[config.mk]
export PLATFORM = ihp-sg13g2
export DESIGN_NAME = dmem_arbiter
export DESIGN_NICKNAME = d
export VERILOG_FILES = /design/src/rtl/dmem_arbiter.sv
export SDC_FILE = /design/constraint.sdc
export NUM_CORES = 1
export LEC_CHECK = 0
export BUFFER_PORTS_ARGS = -buffer_cell sg13g2_buf_2
export CORE_ASPECT_RATIO = 0.8
export CORE_MARGIN = 18
export CORE_UTILIZATION = 44
export DETAILED_ROUTE_END_ITERATION = 12
export GPL_ROUTABILITY_DRIVEN = 0
export GPL_TIMING_DRIVEN = 1
export PLACE_DENSITY = 0.8
export SLEW_MARGIN = 0
export SYNTH_ARGS = -nofsm -noshare
export SYNTH_HDL_FRONTEND = slang
export SYNTH_SLANG_ARGS = --single-unit
[constraint.sdc]
create_clock -name clk -period 1.6 [get_ports clk]
set_clock_uncertainty 0.05 [all_clocks]
set_input_delay 0.32 -clock clk [delete_from_list [all_inputs] [get_ports clk]]
set_output_delay 0.32 -clock clk [all_outputs]
set_load 0.03 [all_outputs]
[src/rtl/dmem_arbiter.sv]
// Two-port arbiter in front of the single-port Data_memory: round-robin per beat,
// optional locked bursts capped at BURST_MAX, registered read response.
// Define DMEM_ARB_FIXED_PRIO_EN to give port 0 strict priority instead of round-robin.
module dmem_arbiter #(
  parameter int ADDR_W    = 32,
  parameter int DATA_W    = 32,
  parameter int BURST_MAX = 4
) (
  input  logic              clk,
  input  logic              rst,
  input  logic              m0_req,
  input  logic              m0_we,
  input  logic              m0_lock,
  input  logic [ADDR_W-1:0] m0_addr,
  input  logic [DATA_W-1:0] m0_wdata,
  output logic              m0_gnt,
  output logic              m0_rvalid,
  output logic [DATA_W-1:0] m0_rdata,
  input  logic              m1_req,
  input  logic              m1_we,
  input  logic              m1_lock,
  input  logic [ADDR_W-1:0] m1_addr,
  input  logic [DATA_W-1:0] m1_wdata,
  output logic              m1_gnt,
  output logic              m1_rvalid,
  output logic [DATA_W-1:0] m1_rdata,
  output logic [ADDR_W-1:0] mem_A,
  output logic [DATA_W-1:0] mem_WD,
  output logic              mem_WE,
  input  logic [DATA_W-1:0] mem_RD
);

  localparam int CNT_W = (BURST_MAX < 1) ? 1 : $clog2(BURST_MAX + 1);
  localparam logic [CNT_W-1:0] CNT_MAX = CNT_W'(BURST_MAX);

  typedef enum logic [1:0] {
    LOCK_NONE,
    LOCK_P0,
    LOCK_P1
  } lock_t;

  lock_t            lock_q, lock_d;
  logic [CNT_W-1:0] cnt_q, cnt_d;
  logic             last_q, last_d;

  always_ff @(posedge clk) begin
    if (rst) begin
      lock_q <= LOCK_NONE;
      cnt_q  <= '0;
      last_q <= 1'b1;
    end else begin
      lock_q <= lock_d;
      cnt_q  <= cnt_d;
      last_q <= last_d;
    end
  end

  // Any beat that does not extend a lock (unlocked grant, idle, owner gone) clears the burst.
  always_comb begin
    lock_d = LOCK_NONE;
    cnt_d  = '0;
    last_d = last_q;
    if (m0_gnt) begin
      last_d = 1'b0;
      if (m0_lock) begin
        lock_d = LOCK_P0;
        if (lock_q == LOCK_P0)
          cnt_d = (cnt_q == CNT_MAX) ? cnt_q : cnt_q + 1'b1;
        else
          cnt_d = CNT_W'(1);
      end
    end else if (m1_gnt) begin
      last_d = 1'b1;
      if (m1_lock) begin
        lock_d = LOCK_P1;
        if (lock_q == LOCK_P1)
          cnt_d = (cnt_q == CNT_MAX) ? cnt_q : cnt_q + 1'b1;
        else
          cnt_d = CNT_W'(1);
      end
    end
  end

  always_comb begin
    m0_gnt = 1'b0;
    m1_gnt = 1'b0;
    if (!rst) begin
`ifdef DMEM_ARB_FIXED_PRIO_EN
      if (m0_req)
        m0_gnt = 1'b1;
      else if (m1_req)
        m1_gnt = 1'b1;
`else
      if (lock_q == LOCK_P0 && m0_req) begin
        if (cnt_q == CNT_MAX && m1_req) m1_gnt = 1'b1;
        else                            m0_gnt = 1'b1;
      end else if (lock_q == LOCK_P1 && m1_req) begin
        if (cnt_q == CNT_MAX && m0_req) m0_gnt = 1'b1;
        else                            m1_gnt = 1'b1;
      end else if (m0_req && m1_req) begin
        if (last_q) m0_gnt = 1'b1;
        else        m1_gnt = 1'b1;
      end else begin
        m0_gnt = m0_req;
        m1_gnt = m1_req;
      end
`endif
    end
    mem_A  = '0;
    mem_WD = '0;
    mem_WE = 1'b0;
    if (m0_gnt) begin
      mem_A  = m0_addr;
      mem_WD = m0_wdata;
      mem_WE = m0_we;
    end else if (m1_gnt) begin
      mem_A  = m1_addr;
      mem_WD = m1_wdata;
      mem_WE = m1_we;
    end
  end

  always_ff @(posedge clk) begin
    if (rst) begin
      m0_rvalid <= 1'b0;
      m1_rvalid <= 1'b0;
      m0_rdata  <= '0;
      m1_rdata  <= '0;
    end else begin
      m0_rvalid <= m0_gnt & ~m0_we;
      m1_rvalid <= m1_gnt & ~m1_we;
      if (m0_gnt && !m0_we) m0_rdata <= mem_RD;
      if (m1_gnt && !m1_we) m1_rdata <= mem_RD;
    end
  end

endmodule

[ihp-sg13g2_excerpts/config.mk]
# Some lines of ihp-sg13g2/config.mk
# The design's config.mk overrides what is set with ?=.
export DONT_USE_CELLS += \
sg13g2_lgcp_1 \
sg13g2_sighold \
sg13g2_slgcp_1 \
sg13g2_dfrbp_2
export MIN_ROUTING_LAYER    ?= Metal2
export MAX_ROUTING_LAYER    ?= Metal5
[ihp-sg13g2_excerpts/tech.lef]
# Some lines of ihp-sg13g2/lef/sg13g2_tech.lef
LAYER Metal2
  TYPE ROUTING ;
  DIRECTION VERTICAL ;
  PITCH 0.48 ;
  WIDTH 0.20 ;
END Metal2
LAYER Metal3
  TYPE ROUTING ;
  DIRECTION HORIZONTAL ;
  PITCH 0.42 ;
  WIDTH 0.20 ;
END Metal3
LAYER Metal4
  TYPE ROUTING ;
  DIRECTION VERTICAL ;
  PITCH 0.48 ;
  WIDTH 0.20 ;
END Metal4
LAYER Metal5
  TYPE ROUTING ;
  DIRECTION HORIZONTAL ;
  PITCH 0.42 ;
  WIDTH 0.20 ;
END Metal5
# Some lines of ihp-sg13g2/lef/sg13g2_stdcell.lef
SITE CoreSite
  CLASS CORE ;
  SIZE 0.48 BY 3.78 ;
END CoreSite
[ihp-sg13g2_excerpts/setRC.tcl]
# Some lines of ihp-sg13g2/setRC.tcl
# Resistance in kohm and capacitance in pF, per um of wire. Final timing uses extracted values instead.
set_layer_rc -layer Metal2 -resistance 2.53519E-03 -capacitance 1.69121E-04
set_layer_rc -layer Metal3 -resistance 1.54329E-03 -capacitance 1.82832E-04
set_layer_rc -layer Metal4 -resistance 6.31424E-04 -capacitance 1.66454E-04
set_layer_rc -layer Metal5 -resistance 6.84051E-04 -capacitance 8.57431E-05
set_wire_rc -signal -resistance 2.07259E-03 -capacitance 1.73072E-04
set_wire_rc -clock -resistance 2.48603E-03 -capacitance 1.44812E-04
[ihp-sg13g2_excerpts/cells.lib]
/* An excerpt, not the whole library; the values are those that the flow read. Cells: for some kinds
   of gate, the type with the most total area after synthesis (run 1). Some cells of the worst setup
   path after synthesis (run 1) are included. Some of that path's arcs have their delay table, in
   full. Of an arc's conditions, only those that set its delay on the path are kept. Everything else
   is left out. */
/* ihp-sg13g2/lib/sg13g2_stdcell_typ_1p20V_25C.lib */
library (sg13g2_stdcell_typ_1p20V_25C) {
  delay_model : table_lookup;
  capacitive_load_unit (1,pf);
  leakage_power_unit : "1pW";
  time_unit : "1ns";
  voltage_unit : "1V";
  nom_temperature : 25;
  nom_voltage : 1.2;
  operating_conditions (sg13g2_stdcell_typ_1p20V_25C) {
    process : 1;
    temperature : 25;
    voltage : 1.2;
  }
  lu_table_template (TIMING_DELAY_7x7ds1) {
    variable_1 : input_net_transition;
    variable_2 : total_output_net_capacitance;
  }
  cell (sg13g2_a22oi_1) {
    area : 10.8486;
    cell_leakage_power : 138.865;
    pin (Y) {
      direction : "output";
      function : "!((A1*A2)+(B1*B2))";
    }
    pin (A1) {
      direction : "input";
      capacitance : 0.00310361;
      rise_capacitance : 0.00308057;
      fall_capacitance : 0.00312665;
    }
    pin (A2) {
      direction : "input";
      capacitance : 0.00309569;
      rise_capacitance : 0.00314706;
      fall_capacitance : 0.00304433;
    }
    pin (B1) {
      direction : "input";
      capacitance : 0.00303787;
      rise_capacitance : 0.00317505;
      fall_capacitance : 0.0029007;
    }
    pin (B2) {
      direction : "input";
      capacitance : 0.00301539;
      rise_capacitance : 0.00307879;
      fall_capacitance : 0.002952;
    }
  }
  cell (sg13g2_buf_1) {
    area : 7.2576;
    pin (X) {
      direction : "output";
      function : "A";
      timing () {
        related_pin : "A";
        timing_sense : positive_unate;
        timing_type : combinational;
        cell_rise (TIMING_DELAY_7x7ds1) {
          index_1 ("0.0186, 0.0966, 0.174, 0.3294, 0.6408, 1.263, 2.5074");
          index_2 ("0.001, 0.0234, 0.039, 0.0648, 0.108, 0.18, 0.3");
          values ( \
            "0.0497009, 0.115315, 0.158891, 0.230819, 0.350969, 0.551218, 0.884669", \
            "0.0829743, 0.149228, 0.192875, 0.26469, 0.385024, 0.585176, 0.91895", \
            "0.103788, 0.170779, 0.214343, 0.286279, 0.406452, 0.606907, 0.940268", \
            "0.132908, 0.202704, 0.246186, 0.317797, 0.437829, 0.63809, 0.971759", \
            "0.172056, 0.249008, 0.292117, 0.363637, 0.483223, 0.683356, 1.01661", \
            "0.224761, 0.315172, 0.358203, 0.429152, 0.5489, 0.747993, 1.08054", \
            "0.295565, 0.406667, 0.45348, 0.525325, 0.64542, 0.845755, 1.1786" \
          );
        }
      }
    }
    pin (A) {
      direction : "input";
      capacitance : 0.00226339;
      rise_capacitance : 0.00229273;
      fall_capacitance : 0.00223405;
    }
  }
  cell (sg13g2_dfrbpq_1) {
    area : 48.9888;
    cell_leakage_power : 510.516;
    pin (Q) {
      direction : "output";
      function : "IQ";
    }
    pin (CLK) {
      direction : "input";
      capacitance : 0.00276968;
      rise_capacitance : 0.00296935;
      fall_capacitance : 0.00253673;
    }
    pin (D) {
      direction : "input";
      capacitance : 0.00141962;
      rise_capacitance : 0.00140953;
      fall_capacitance : 0.00142972;
    }
    pin (RESET_B) {
      direction : "input";
      capacitance : 0.00508666;
      rise_capacitance : 0.00509659;
      fall_capacitance : 0.00507838;
    }
    ff (IQ,IQN) {
      clear : "RESET_B'";
      clocked_on : "CLK";
      next_state : "D";
    }
  }
  cell (sg13g2_inv_1) {
    area : 5.4432;
    cell_leakage_power : 63.0032;
    pin (Y) {
      direction : "output";
      function : "!(A)";
    }
    pin (A) {
      direction : "input";
      capacitance : 0.00286745;
      rise_capacitance : 0.0029192;
      fall_capacitance : 0.00281571;
    }
  }
  cell (sg13g2_mux2_1) {
    area : 18.144;
    cell_leakage_power : 246.339;
    pin (X) {
      direction : "output";
      function : "(!S*A0)+(S*A1)";
    }
    pin (A0) {
      direction : "input";
      capacitance : 0.00278055;
      rise_capacitance : 0.00282301;
      fall_capacitance : 0.00273808;
    }
    pin (A1) {
      direction : "input";
      capacitance : 0.00288461;
      rise_capacitance : 0.0029269;
      fall_capacitance : 0.00284232;
    }
    pin (S) {
      direction : "input";
      capacitance : 0.00505031;
      rise_capacitance : 0.00509659;
      fall_capacitance : 0.00500403;
    }
  }
  cell (sg13g2_nor2b_1) {
    area : 9.072;
    cell_leakage_power : 130.258;
    pin (Y) {
      direction : "output";
      function : "!(A+!B_N)";
      timing () {
        related_pin : "B_N";
        timing_sense : positive_unate;
        timing_type : combinational;
        cell_rise (TIMING_DELAY_7x7ds1) {
          index_1 ("0.0186, 0.0966, 0.174, 0.3294, 0.6408, 1.263, 2.5074");
          index_2 ("0.001, 0.0234, 0.039, 0.0648, 0.108, 0.18, 0.3");
          values ( \
            "0.0718906, 0.203199, 0.292994, 0.441362, 0.689935, 1.10338, 1.79305", \
            "0.105429, 0.236985, 0.327056, 0.475574, 0.724119, 1.13847, 1.82787", \
            "0.126989, 0.258726, 0.348764, 0.49739, 0.746092, 1.15988, 1.85035", \
            "0.15766, 0.290193, 0.380441, 0.529099, 0.777586, 1.19165, 1.88131", \
            "0.199678, 0.335331, 0.425212, 0.574097, 0.822785, 1.23694, 1.92687", \
            "0.257633, 0.399417, 0.489182, 0.638048, 0.887326, 1.3009, 1.99071", \
            "0.33249, 0.488753, 0.578974, 0.728364, 0.977157, 1.39116, 2.08124" \
          );
        }
      }
    }
    pin (A) {
      direction : "input";
      capacitance : 0.00292348;
      rise_capacitance : 0.00299738;
      fall_capacitance : 0.00284958;
    }
    pin (B_N) {
      direction : "input";
      capacitance : 0.00226593;
      rise_capacitance : 0.00229613;
      fall_capacitance : 0.00223574;
    }
  }
  cell (sg13g2_o21ai_1) {
    area : 9.072;
    pin (Y) {
      direction : "output";
      function : "!((A1+A2)*B1)";
      timing () {
        related_pin : "B1";
        timing_sense : negative_unate;
        timing_type : combinational;
        when : "(!A1 * A2)";
        cell_fall (TIMING_DELAY_7x7ds1) {
          index_1 ("0.0186, 0.0966, 0.174, 0.3294, 0.6408, 1.263, 2.5074");
          index_2 ("0.001, 0.0234, 0.039, 0.0648, 0.108, 0.18, 0.3");
          values ( \
            "0.0305325, 0.125421, 0.189685, 0.295857, 0.473533, 0.769475, 1.2627", \
            "0.0513187, 0.164905, 0.230136, 0.336448, 0.514298, 0.81075, 1.30396", \
            "0.0623565, 0.198658, 0.268314, 0.376429, 0.554242, 0.850408, 1.34397", \
            "0.0764785, 0.250706, 0.332275, 0.450627, 0.633447, 0.929889, 1.42266", \
            "0.0946925, 0.325776, 0.429484, 0.57201, 0.778373, 1.08925, 1.58432", \
            "0.116567, 0.429012, 0.565673, 0.750947, 1.00547, 1.36629, 1.89842", \
            "0.139551, 0.558188, 0.747135, 0.995308, 1.33004, 1.78661, 2.42144" \
          );
        }
      }
    }
    pin (A1) {
      direction : "input";
      capacitance : 0.00337155;
      rise_capacitance : 0.00346418;
      fall_capacitance : 0.00327892;
    }
    pin (A2) {
      direction : "input";
      capacitance : 0.0033406;
      rise_capacitance : 0.00352754;
      fall_capacitance : 0.00315366;
    }
    pin (B1) {
      direction : "input";
      capacitance : 0.00320963;
      rise_capacitance : 0.00329962;
      fall_capacitance : 0.00311964;
    }
  }
}
* Cells and area after synthesis (run 1), for the excerpt's cell types *
instances and area
  cell type         count  total area (um^2)
  dfrbpq_1          72     3527.2
  a22oi_1           65     705.2
  mux2_1            32     580.6
  inv_1             66     359.3
  nor2b_1           37     335.7
  o21ai_1           36     326.6
  buf_1             26     188.7
  other types (19)  101    952.6
  all cells         435    6975.7

* Worst setup path after synthesis (run 1), arc by arc *
Ideal clock, no wire load.

start of the path
  path type = in2out
  input arrival = 0.3200 ns

arc by arc
  cell type  arc     edge in and out  slew at the input (ns)  fanout  output load (pF)  cell delay (ns)  arrival at the output (ns)
  nor2b_1    B_N->Y  rise->rise       0.0000                  2       0.0064            0.0955           0.4155
  o21ai_1    B1->Y   rise->fall       0.0711                  2       0.0056            0.0664           0.4819
  nor3_1     C->Y    fall->rise       0.0588                  4       0.0095            0.1453           0.6273
  buf_2      A->X    rise->rise       0.1604                  10      0.0284            0.1567           0.7840
  buf_1      A->X    rise->rise       0.0718                  10      0.0315            0.1610           0.9450
  a22oi_1    A2->Y   rise->fall       0.1364                  1       0.0028            0.0979           1.0429
  inv_1      A->Y    fall->rise       0.0575                  1       0.0300            0.1247           1.1676

end of the path
  arrival time = 1.1676 ns
  required time = 1.2300 ns
  path slack = 0.0624 ns

==> results by group, run 1 <==
Setup path
  – Most frequent CP cell: buf_8
  – Critical-path cell list: xor2_1 -> buf_1 -> o21ai_1 -> nor3_2 -> buf_8 -> buf_16 -> buf_8 -> a22oi_1 -> inv_1 -> buf_8
  – CP required: 1.23 ns
  – CP Launch Type: register
  – WP depth: 10
  – Crit Path Category: register to output pin
  – Delay-heaviest family, CP: buffers and inverters
  – CP endpoint kind: output pin
  – Slowest CP cell: dfrbpq_2
  – Buf/Inv on CP: 6
  – Worst R2R Path Depth: 11
  – Flop-to-flop setup slack: 0.04 ns
  – Worst Path Arrival: 1.61 ns
  – Crit Path Max Fanout: 7
  – Max incr delay on CP: 0.21 ns

Layout
  – Area Overhead vs Synth: 87.5%
  – Most frequent cells in the layout: 249 x buf_2, 91 x buf_8, 72 x tiehi, 70 x dfrbpq_1, 65 x a22oi_1
  – Register Area: 3530 sq um
  – Most common cell after layout, fill and taps aside: buf_2
  – Post-Layout Cell Count: 896
  – Fillers: 479
  – Fraction of layout cells with a size suffix above 1: 0.441
  – Multi-input gate area: 2850 sq um
  – Nets: 1058
  – Antenna diode count: 0

STA
  – Fmax: 506 MHz
  – Fin crit period: 1.98 ns
  – Max-fanout violation count: 1
  – Slew headroom: 0.902
  – Fin crit share: 1.24
  – Slew @ Worst Pin: 0.246 ns
  – Setup_tns: -18.94 ns
  – Max Slew Vio Count: 0
  – Final hold viol count: 0
  – Final setup fails: 67
  – Worst Slack Setup Final: -0.378 ns
  – RSZ-0062 raised after global routing: true

Power and ir drop
  – Pleak: 312 nW
  – Worst VDD drop: 5.40 mV
  – Pwr Total: 0.00588 W
  – PwrDens: 449 nW/um^2

Floorplanning
  – Area of the core: 15400 sq um
  – Chip width: 177 um
  – Initial Util: 0.454
  – Tap cells: 0
  – Die Y: 149 um
  – Die ar.: 26300 sq um
  – Top Ports: 301
  – Site Rows: 29

Clock tree
  – Sink Count: 72
  – CTS Buf Count: 17
  – Clk slew on worst S/H paths: 0.03 ns
  – CTS tree: done
  – Clock Path Buffers: 2
  – Clk Latency, worst-skew pair: 0.29 ns
  – H-tree depth: 4
  – Root Buffer: buf_8

Worst hold path
  – Hold WC Path Type: input pin to register
  – Hold path cells: 3

Synthesis
  – Synthesized area: 6980 sq um
  – Ys Warns: 1
  – Synthesized area per cell: 16.0 sq um
  – Synth Register Bits: 72
  – Main flop type after synthesis: dfrbpq_1
  – Netlist cell types: 26
  – Sequential area share after synthesis: 0.506
  – Mapped Cells: 435

Global route
  – Initial antenna violation count: 0
  – Largest net degree at the start of global routing: 17
  – Gr busiest metal: Metal2
  – Gr usage total: 0.144
  – Metal2 GRT Util: 0.408
  – First-pass GRT wire length: 40.6 mm
  – Vias in the first global route: 5045
  – Metal4 Use GR: 0.0143
  – Grt Metal3 use: 0.182
  – Grt ovf: 0

Detailed routing
  – Post-Route WL: 29.6 mm
  – Avg WL per Cell: 33.0 um
  – Vias: 5136
  – Metal3 Wirelength: 10.6 mm
  – Vias per cell: 5.73
  – DRT antenna net count: 0
  – 1st-pass router iterations: 4
  – Wl on Metal2: 16.7 mm
  – DRT iter0 DRCs: 445
  – Metal4 routed WL: 2.23 mm
  – DRC: 0

Placement
  – Dpl hpwl: 21.7 mm
  – Placed cell count: 846
  – Port buffer count: 300

Flow run
  – Max-cap violations: 0

Outcome
  – Status: finished with violations
  – Failing checks: max-fanout violations, negative setup slack
[cells by family (layout without fill, tap and decap cells)]
family,after synthesis,after routing,synth area share
buffers and inverters,98,488,0.0926
muxes,32,32,0.0832
DFF,72,72,0.506
xor gates and xnor gates,3,3,0.00624
and+or+nand+nor,123,123,0.156
other,1,72,0.00104
AOI/OAI and AO/OA,106,106,0.155
[layout make-up]
cell class	instances	area share
Timing Repair Buffer	397	0.382
Clock inverter	8	0.00333
Inverter	66	0.0298
Sequential cell	72	0.270
Clock buffer	17	0.0573
Multi-Input combinational cell	264	0.218
Tie cell	72	0.0399
[repair_timing]
item / in CTS / in global routing
setup buffers: 17 / 17
gates resized for setup: 169 / 48
endpoints found under the setup margin: 95 / 117
hold buffers: 0 / 0
pin swaps: 62 / 36
[cells in the mapped netlist (2+ instances only)]
cell | n | area, sq um
buf_8 | 3 | 70.8
dfrbpq_1 | 72 | 3530
a21oi_1 | 4 | 36.3
buf_1 | 26 | 189
inv_1 | 66 | 359
nor4_1 | 2 | 21.8
mux2_1 | 32 | 581
nor2b_1 | 37 | 336
nand3b_1 | 2 | 25.4
nor3_1 | 3 | 27.2
o21ai_1 | 36 | 327
a22oi_1 | 65 | 705
buf_2 | 3 | 27.2
nand2_1 | 34 | 247
and4_1 | 2 | 29.0
and2_1 | 2 | 18.1
nand2b_1 | 36 | 327
xnor2_1 | 2 | 29.0
[final timing paths]
| path | start | to |
|---|---|---|
| worst max-delay path | lock_q[1] | mem_A[26] |
| worst min-delay path | mem_RD[21] | m0_rdata[21] |
| worst max register to register | lock_q[1] | m0_rdata[25] |
| worst min register to register | m0_rdata[17] | m0_rdata[17] |
[worst reg2reg max path: stages (launching register included)]
cell	delay, ns
dfrbpq_2	0.21
xor2_1	0.17
buf_1	0.12
o21ai_1	0.10
buf_1	0.09
buf_1	0.07
nor4_2	0.10
buf_2	0.14
buf_8	0.10
buf_1	0.12
nand2_1	0.09
o21ai_1	0.06
[metal layers]
layer   vias to the layer above  part of all wire
Metal4                        6             0.075
Metal5                        -           0.00098
Metal3                      293              0.36
Metal1                     2355                 -
Metal2                     2482              0.56
[where the power goes]
| part | total [W] | switching [W] | internal (W) |
|---|---|---|---|
| registers | 0.00258 | 0.0000329 | 0.00255 |
| clock network | 0.00216 | 0.000649 | 0.00151 |
| logic | 0.00114 | 0.000557 | 0.000578 |
[stage by stage]
| stage | utilization | hold slack, ns | setup slack (ns) | instance area [sq um] |
|---|---|---|---|---|
| final | 0.852 | 0.154 | -0.378 | 13100 |
| after global routing | 0.852 | 0.137 | -0.449 | 13100 |
| after CTS | 0.830 | 0.128 | -0.214 | 12800 |
| after detailed placement | 0.694 | 0.239 | -0.125 | 10700 |
| after global placement | 0.694 | 0.238 | -0.0548 | 10700 |
| after floorplan | - | 0.259 | 0.0624 | 7490 |
[registers in the layout (all words and copies together) (netlist names)]
name       flops
lock_q         2
m0_rdata      32
last_q         1
cnt_q          3
m1_rvalid      1
m0_rvalid      1
m1_rdata      32
Note: power is estimated with default switching activity, not from simulation.
==> run 2: changes to the inputs <==
--- a/config.mk
+++ b/config.mk
@@ -6,9 +6,11 @@
 export NUM_CORES = 1
 export LEC_CHECK = 0
 export BUFFER_PORTS_ARGS = -buffer_cell sg13g2_buf_2
+export CELL_PAD_IN_SITES_DETAIL_PLACEMENT = 0
+export CELL_PAD_IN_SITES_GLOBAL_PLACEMENT = 2
 export CORE_ASPECT_RATIO = 0.8
 export CORE_MARGIN = 18
-export CORE_UTILIZATION = 44
+export CORE_UTILIZATION = 25
 export DETAILED_ROUTE_END_ITERATION = 12
 export GPL_ROUTABILITY_DRIVEN = 0
 export GPL_TIMING_DRIVEN = 1
==> run 2 against run 1 <==
  * The run still ends with max-fanout violations, negative setup slack unresolved
  * First-iteration DRC count decreased by 55%
  * Cell count decreased by 0.56%
  * Via count fell by 13%
  * Utilization shrank 37 points
  * Worst hold slack worse by 0.0089 ns
  * Setup slack better by 0.11 ns
  * Non-clock buffer count down 5
  * Power fell by 0.42%
  * Design area up 1.3%
  * Combinational power about the same
  * Largest cell class unchanged
  * Largest power group unchanged
==> results by group, run 2 (synthesis gave the netlist of run 1 again) <==
STA
  – Fin crit period: 1.87 ns
  – Final setup fails: 67
  – Max Slew Vio Count: 0
  – Fin crit share: 1.17
  – RSZ-0062 raised after global routing: true
  – Slew @ Worst Pin: 0.344 ns
  – Worst Slack Setup Final: -0.271 ns
  – Fmax: 534 MHz
  – WHS: 0.145 ns
  – Max-fanout violation count: 1
  – Final hold viol count: 0
  – Setup_tns: -13.51 ns
  – Slew headroom: 0.863

Global route
  – First-pass GRT wire length: 36.8 mm
  – Gr usage total: 0.0798
  – Vias in the first global route: 4838
  – Grt ovf: 0
  – Largest net degree at the start of global routing: 17
  – Initial antenna violation count: 0

Setup path
  – Critical-path cell list: nor2b_2 -> buf_1 -> and4_1 -> nor4_2 -> buf_8 -> buf_16 -> buf_8 -> a22oi_1 -> inv_1 -> buf_8
  – Worst R2R Path Depth: 10
  – Crit Path Max Fanout: 7
  – CP Launch Type: register
  – Max incr delay on CP: 0.18 ns
  – Worst Path Arrival: 1.50 ns
  – CP endpoint kind: output pin
  – Most frequent CP cell: buf_8
  – CP required: 1.23 ns
  – Crit Path Category: register to output pin
  – Slowest CP cell: dfrbpq_2

Clock tree
  – Clk Latency, worst-skew pair: 0.29 ns
  – Clock Path Buffers: 2
  – Sink Count: 72
  – Root Buffer: buf_8
  – Cts hold-fix bufs: 0
  – H-tree depth: 4
  – CTS Buf Count: 17
  – CTS tree: done
  – Clk slew on worst S/H paths: 0.03 ns

Power and ir drop
  – PwrDens: 441 nW/um^2
  – Worst VDD drop: 5.12 mV
  – Pleak: 1020 nW
  – Net Sw Frac: 0.204
  – Clock Power Share: 0.367
  – Internal Power: 0.00466 W
  – Psw: 0.00119 W
  – Combinational power share: 0.192
  – Reg power frac: 0.441
  – Pwr Total: 0.00585 W

Flow run
  – Max-cap violations: 0

Detailed routing
  – Vias per cell: 5.04
  – DRT antenna net count: 0
  – 1st-pass router iterations: 4
  – DRT iter0 DRCs: 199
  – Avg WL per Cell: 29.0 um
  – DRC: 0
  – Post-Route WL: 25.9 mm
  – Vias: 4489

Floorplanning
  – Die Y: 185 um
  – Chip width: 223 um
  – Area of the core: 27500 sq um
  – Tap cells: 0
  – Site Rows: 39
  – Die ar.: 41300 sq um
  – Initial Util: 0.254
  – Top Ports: 301

Layout
  – Most common cell after layout, fill and taps aside: buf_2
  – Area Overhead vs Synth: 90.0%
  – Fraction of layout cells with a size suffix above 1: 0.435
  – Most frequent cells in the layout: 242 x buf_2, 83 x buf_8, 72 x tiehi, 68 x dfrbpq_1, 65 x a22oi_1
  – Top flop regs: m0_rdata: 32 flops, m1_rdata: 32 flops, cnt_q: 3 flops
  – Nets: 1053
  – Antenna diode count: 0

Outcome
  – Status: finished with violations
  – Failing checks: max-fanout violations, negative setup slack

Placement
  – Port buffer count: 300
  – Dpl hpwl: 21.4 mm

Worst hold path
  – Hold WC Path Type: input pin to register
  – Hold path cells: 3
-- run 2: changes by cell type in the layout (fill, tap and decap cells not counted) --
cell      change
nor4_1        +1
buf_2         -7
buf_16        +9
nor4_2        -1
inv_2         -6
buf_1         -4
a21oi_1       +1
dfrbpq_1      -2
buf_8         -8
a21oi_2       -1
dfrbpq_2      +2
buf_4         +5
inv_1         +6
-- run 2: worst paths after layout --
check	startpoint	end	slack, ns
hold / removal	mem_RD[8]	m0_rdata[8]	0.15
setup reg to reg	cnt_q[2]	m1_rdata[20]	0.07
setup / recovery	cnt_q[2]	mem_A[7]	-0.27
hold reg to reg	m0_rdata[30]	m0_rdata[30]	0.25
-- run 2: routing by layer --
layer | GRT usage | up-vias | wire, um
Metal5 | 0 | - | 0
Metal4 | 0.00149 | 0 | 694
Metal1 | - | 2350 | -
Metal2 | 0.211 | 2037 | 14900
Metal3 | 0.117 | 102 | 10300
-- run 2: repair_timing --
action | in CTS | in global routing
pin swaps | 40 | 31
cloned | 0 | 0
resized for setup | 186 | 23
setup endpoints to repair | 97 | 99
setup buffers | 18 | 4
-- run 2: final cells by class --
class / instances / area, sq um
fill: 1620 / 14200
timing repair buffer: 392 / 5200
sequential: 72 / 3530
multi-input combinational: 264 / 2830
clock buffer: 17 / 749
tie: 72 / 523
inverter: 66 / 379
clock inverter: 8 / 43.5
-- run 2: power by group through the flow --
stage	clock network [W]	logic (W)	registers (W)
finish	0.00215	0.00112	0.00258
global placement	0	0.000839	0.00260
global route	0.00227	0.00119	0.00259
CTS	0.00219	0.00110	0.00258
detailed placement	0	0.000848	0.00260
floorplan	0	0.000347	0.00267
-- run 2: through the flow --
| stage | std cells | util | area (sq um) | worst slack, ns |
|---|---|---|---|---|
| final | 891 | 0.483 | 13300 | -0.271 |
| after global routing | 891 | 0.483 | 13300 | -0.327 |
| after CTS | 889 | 0.477 | 13100 | -0.222 |
| after detailed placement | 847 | 0.393 | 10800 | -0.143 |
| after global placement | 847 | 0.393 | 10800 | -0.0774 |
| after floorplan | 506 | - | 7490 | 0.0624 |
-- run 2: worst max-delay path: cells and delay by family (launching register included) --
family / cells / cell delay, ns
buf+inv: 6 / 0.53
simple gates: 3 / 0.37
compound gates: 1 / 0.11
flops: 1 / 0.18
==> run 3: changes to the inputs <==
--- a/config.mk
+++ b/config.mk
@@ -15,6 +15,7 @@
 export GPL_ROUTABILITY_DRIVEN = 0
 export GPL_TIMING_DRIVEN = 1
 export PLACE_DENSITY = 0.8
+export SKIP_CTS_REPAIR_TIMING = 1
 export SLEW_MARGIN = 0
 export SYNTH_ARGS = -nofsm -noshare
 export SYNTH_HDL_FRONTEND = slang
==> run 3 against run 2 <==
  * The run still ends with max-fanout violations, negative setup slack unresolved
  * Wire length fell by 1.4%
  * Global-route usage shrank 0.38 points
  * Design area fell by 3.1%
  * Combinational power shrank 5%
  * Flip-flop and latch count did not move
  * Critical path depth did not move
  * Fmax fell by 0.66%
  * Sequential power about the same
  * Critical path type unchanged
  * Critical endpoint is now mem_WD[24]
  * Largest cell class unchanged
  * Highest routed layer unchanged
==> results by group, run 3 (synthesis gave the netlist of run 1 again) <==
Setup path
  – Crit Path Category: register to output pin
  – Worst Path Arrival: 1.51 ns
  – CP Launch Type: register
  – Launching point of the worst reg2reg path: cnt_q[2]
  – Critical Path Source: lock_q[1]
  – CP endpoint kind: output pin
  – Crit Path Max Fanout: 8
  – CP required: 1.23 ns

Clock tree
  – H-tree depth: 4
  – Clk slew on worst S/H paths: 0.03 ns
  – CTS tree: done
  – Clk Latency, worst-skew pair: 0.29 ns
  – Sink Count: 72
  – Clock Path Buffers: 2
  – CTS Buf Count: 17
  – Root Buffer: buf_8

Outcome
  – Failing checks: max-fanout violations, negative setup slack
  – Status: finished with violations

Detailed routing
  – Avg WL per Cell: 28.9 um
  – DRT iter0 DRCs: 197
  – Vias per cell: 5.06
  – 1st-pass router iterations: 4
  – Vias: 4456
  – DRT antenna net count: 0
  – DRC: 0
  – Post-Route WL: 25.5 mm

Worst hold path
  – Min-delay src: mem_RD[27]
  – Hold WC Path Type: input pin to register

Floorplanning
  – Site Rows: 39
  – Top Ports: 301
  – Die Y: 185 um
  – Initial Util: 0.254
  – Area of the core: 27500 sq um
  – Tap cells: 0
  – Die ar.: 41300 sq um
  – Chip width: 223 um

Power and ir drop
  – Reg power frac: 0.447
  – Clock Power Share: 0.370
  – Net Sw Frac: 0.203
  – Pleak: 1030 nW
  – Worst VDD drop: 5.01 mV
  – PwrDens: 450 nW/um^2
  – Pwr Total: 0.00578 W
  – Combinational power share: 0.183
  – Psw: 0.00117 W
  – Internal Power: 0.00461 W

STA
  – Slew @ Worst Pin: 0.334 ns
  – RSZ-0062 raised after global routing: true
  – Max Slew Vio Count: 0
  – Worst Slack Setup Final: -0.283 ns
  – Max-fanout violation count: 1
  – Slew headroom: 0.867
  – Final setup fails: 67
  – Final hold viol count: 0
  – Fmax: 531 MHz
  – Fin crit share: 1.18
  – Fin crit period: 1.88 ns

Placement
  – Port buffer count: 300
  – Dpl hpwl: 21.4 mm
  – Placed cell count: 847

Layout
  – Antenna diode count: 0
  – Most frequent cells in the layout: 243 x buf_2, 72 x tiehi, 69 x inv_1, 69 x dfrbpq_1, 65 x a22oi_1
  – Most common cell after layout, fill and taps aside: buf_2
  – Post-Layout Cell Count: 881
  – Area Overhead vs Synth: 84.1%
  – Top flop regs: m0_rdata: 32 flops, m1_rdata: 32 flops, cnt_q: 3 flops
  – Fraction of layout cells with a size suffix above 1: 0.421
  – Nets: 1043

Global route
  – Gr usage total: 0.0760
  – Largest net degree at the start of global routing: 17
  – Initial antenna violation count: 0
  – Grt ovf: 0
  – First-pass GRT wire length: 35.1 mm
  – Vias in the first global route: 4685

Flow run
  – Max-cap violations: 0
==> run 3: final timing paths <==
kind / cells after the start / slack, ns / endpoint
max: 10 / -0.28 / mem_WD[24]
max reg2reg: 9 / 0.05 / m1_rdata[20]
min reg2reg: 2 / 0.25 / m0_rdata[30]
min: 3 / 0.14 / m0_rdata[27]
==> run 3: critical path, cell delays in order (launching register included) <==
cell and delay (ns):
dfrbpq_2 0.20, buf_1 0.07, nor2b_1 0.09, and4_1 0.21
nor3_2 0.07, buf_8 0.10, buf_16 0.08, buf_2 0.11
a22oi_1 0.11, inv_1 0.08, buf_8 0.10
==> run 3: power groups by stage <==
stage | clock [W] | sequential, W | combinational, W
global route | 0.00227 | 0.00259 | 0.00112
CTS | 0.00219 | 0.00258 | 0.000850
detailed placement | 0 | 0.00260 | 0.000848
floorplan | 0 | 0.00267 | 0.000347
global placement | 0 | 0.00260 | 0.000839
finish | 0.00214 | 0.00258 | 0.00106
==> run 3: routing by layer <==
metal | routed length (um) | vias up | share of wire | GRT usage
Metal1 | - | 2327 | - | -
Metal2 | 14600 | 2049 | 0.57 | 0.196
Metal3 | 10300 | 80 | 0.40 | 0.116
Metal4 | 671 | 0 | 0.026 | 0.00149
Metal5 | 0 | - | 0 | 0
==> run 3: final cells by class <==
| class | count | area (sq um) |
|---|---|---|
| Timing Repair Buffer | 382 | 4810 |
| Fill cell | 1647 | 14600 |
| Sequential cell | 72 | 3530 |
| Clock inverter | 8 | 43.5 |
| Inverter | 66 | 368 |
| Tie cell | 72 | 523 |
| Multi-Input combinational cell | 264 | 2820 |
| Clock buffer | 17 | 749 |
==> run 3: per-stage QoR <==
step                cell area [sq um]  worst slack (ns)   util  hold WS (ns)  TNS (ns)
finish                          12800            -0.283  0.468         0.145    -12.65
global route                    12800            -0.369  0.468         0.124    -20.62
CTS                             11600            -0.374  0.421         0.127    -21.00
detailed placement              10800            -0.143  0.393         0.243     -8.85
global placement                10800           -0.0774  0.393         0.240     -3.02
floorplan                        7490            0.0624      -         0.259         0
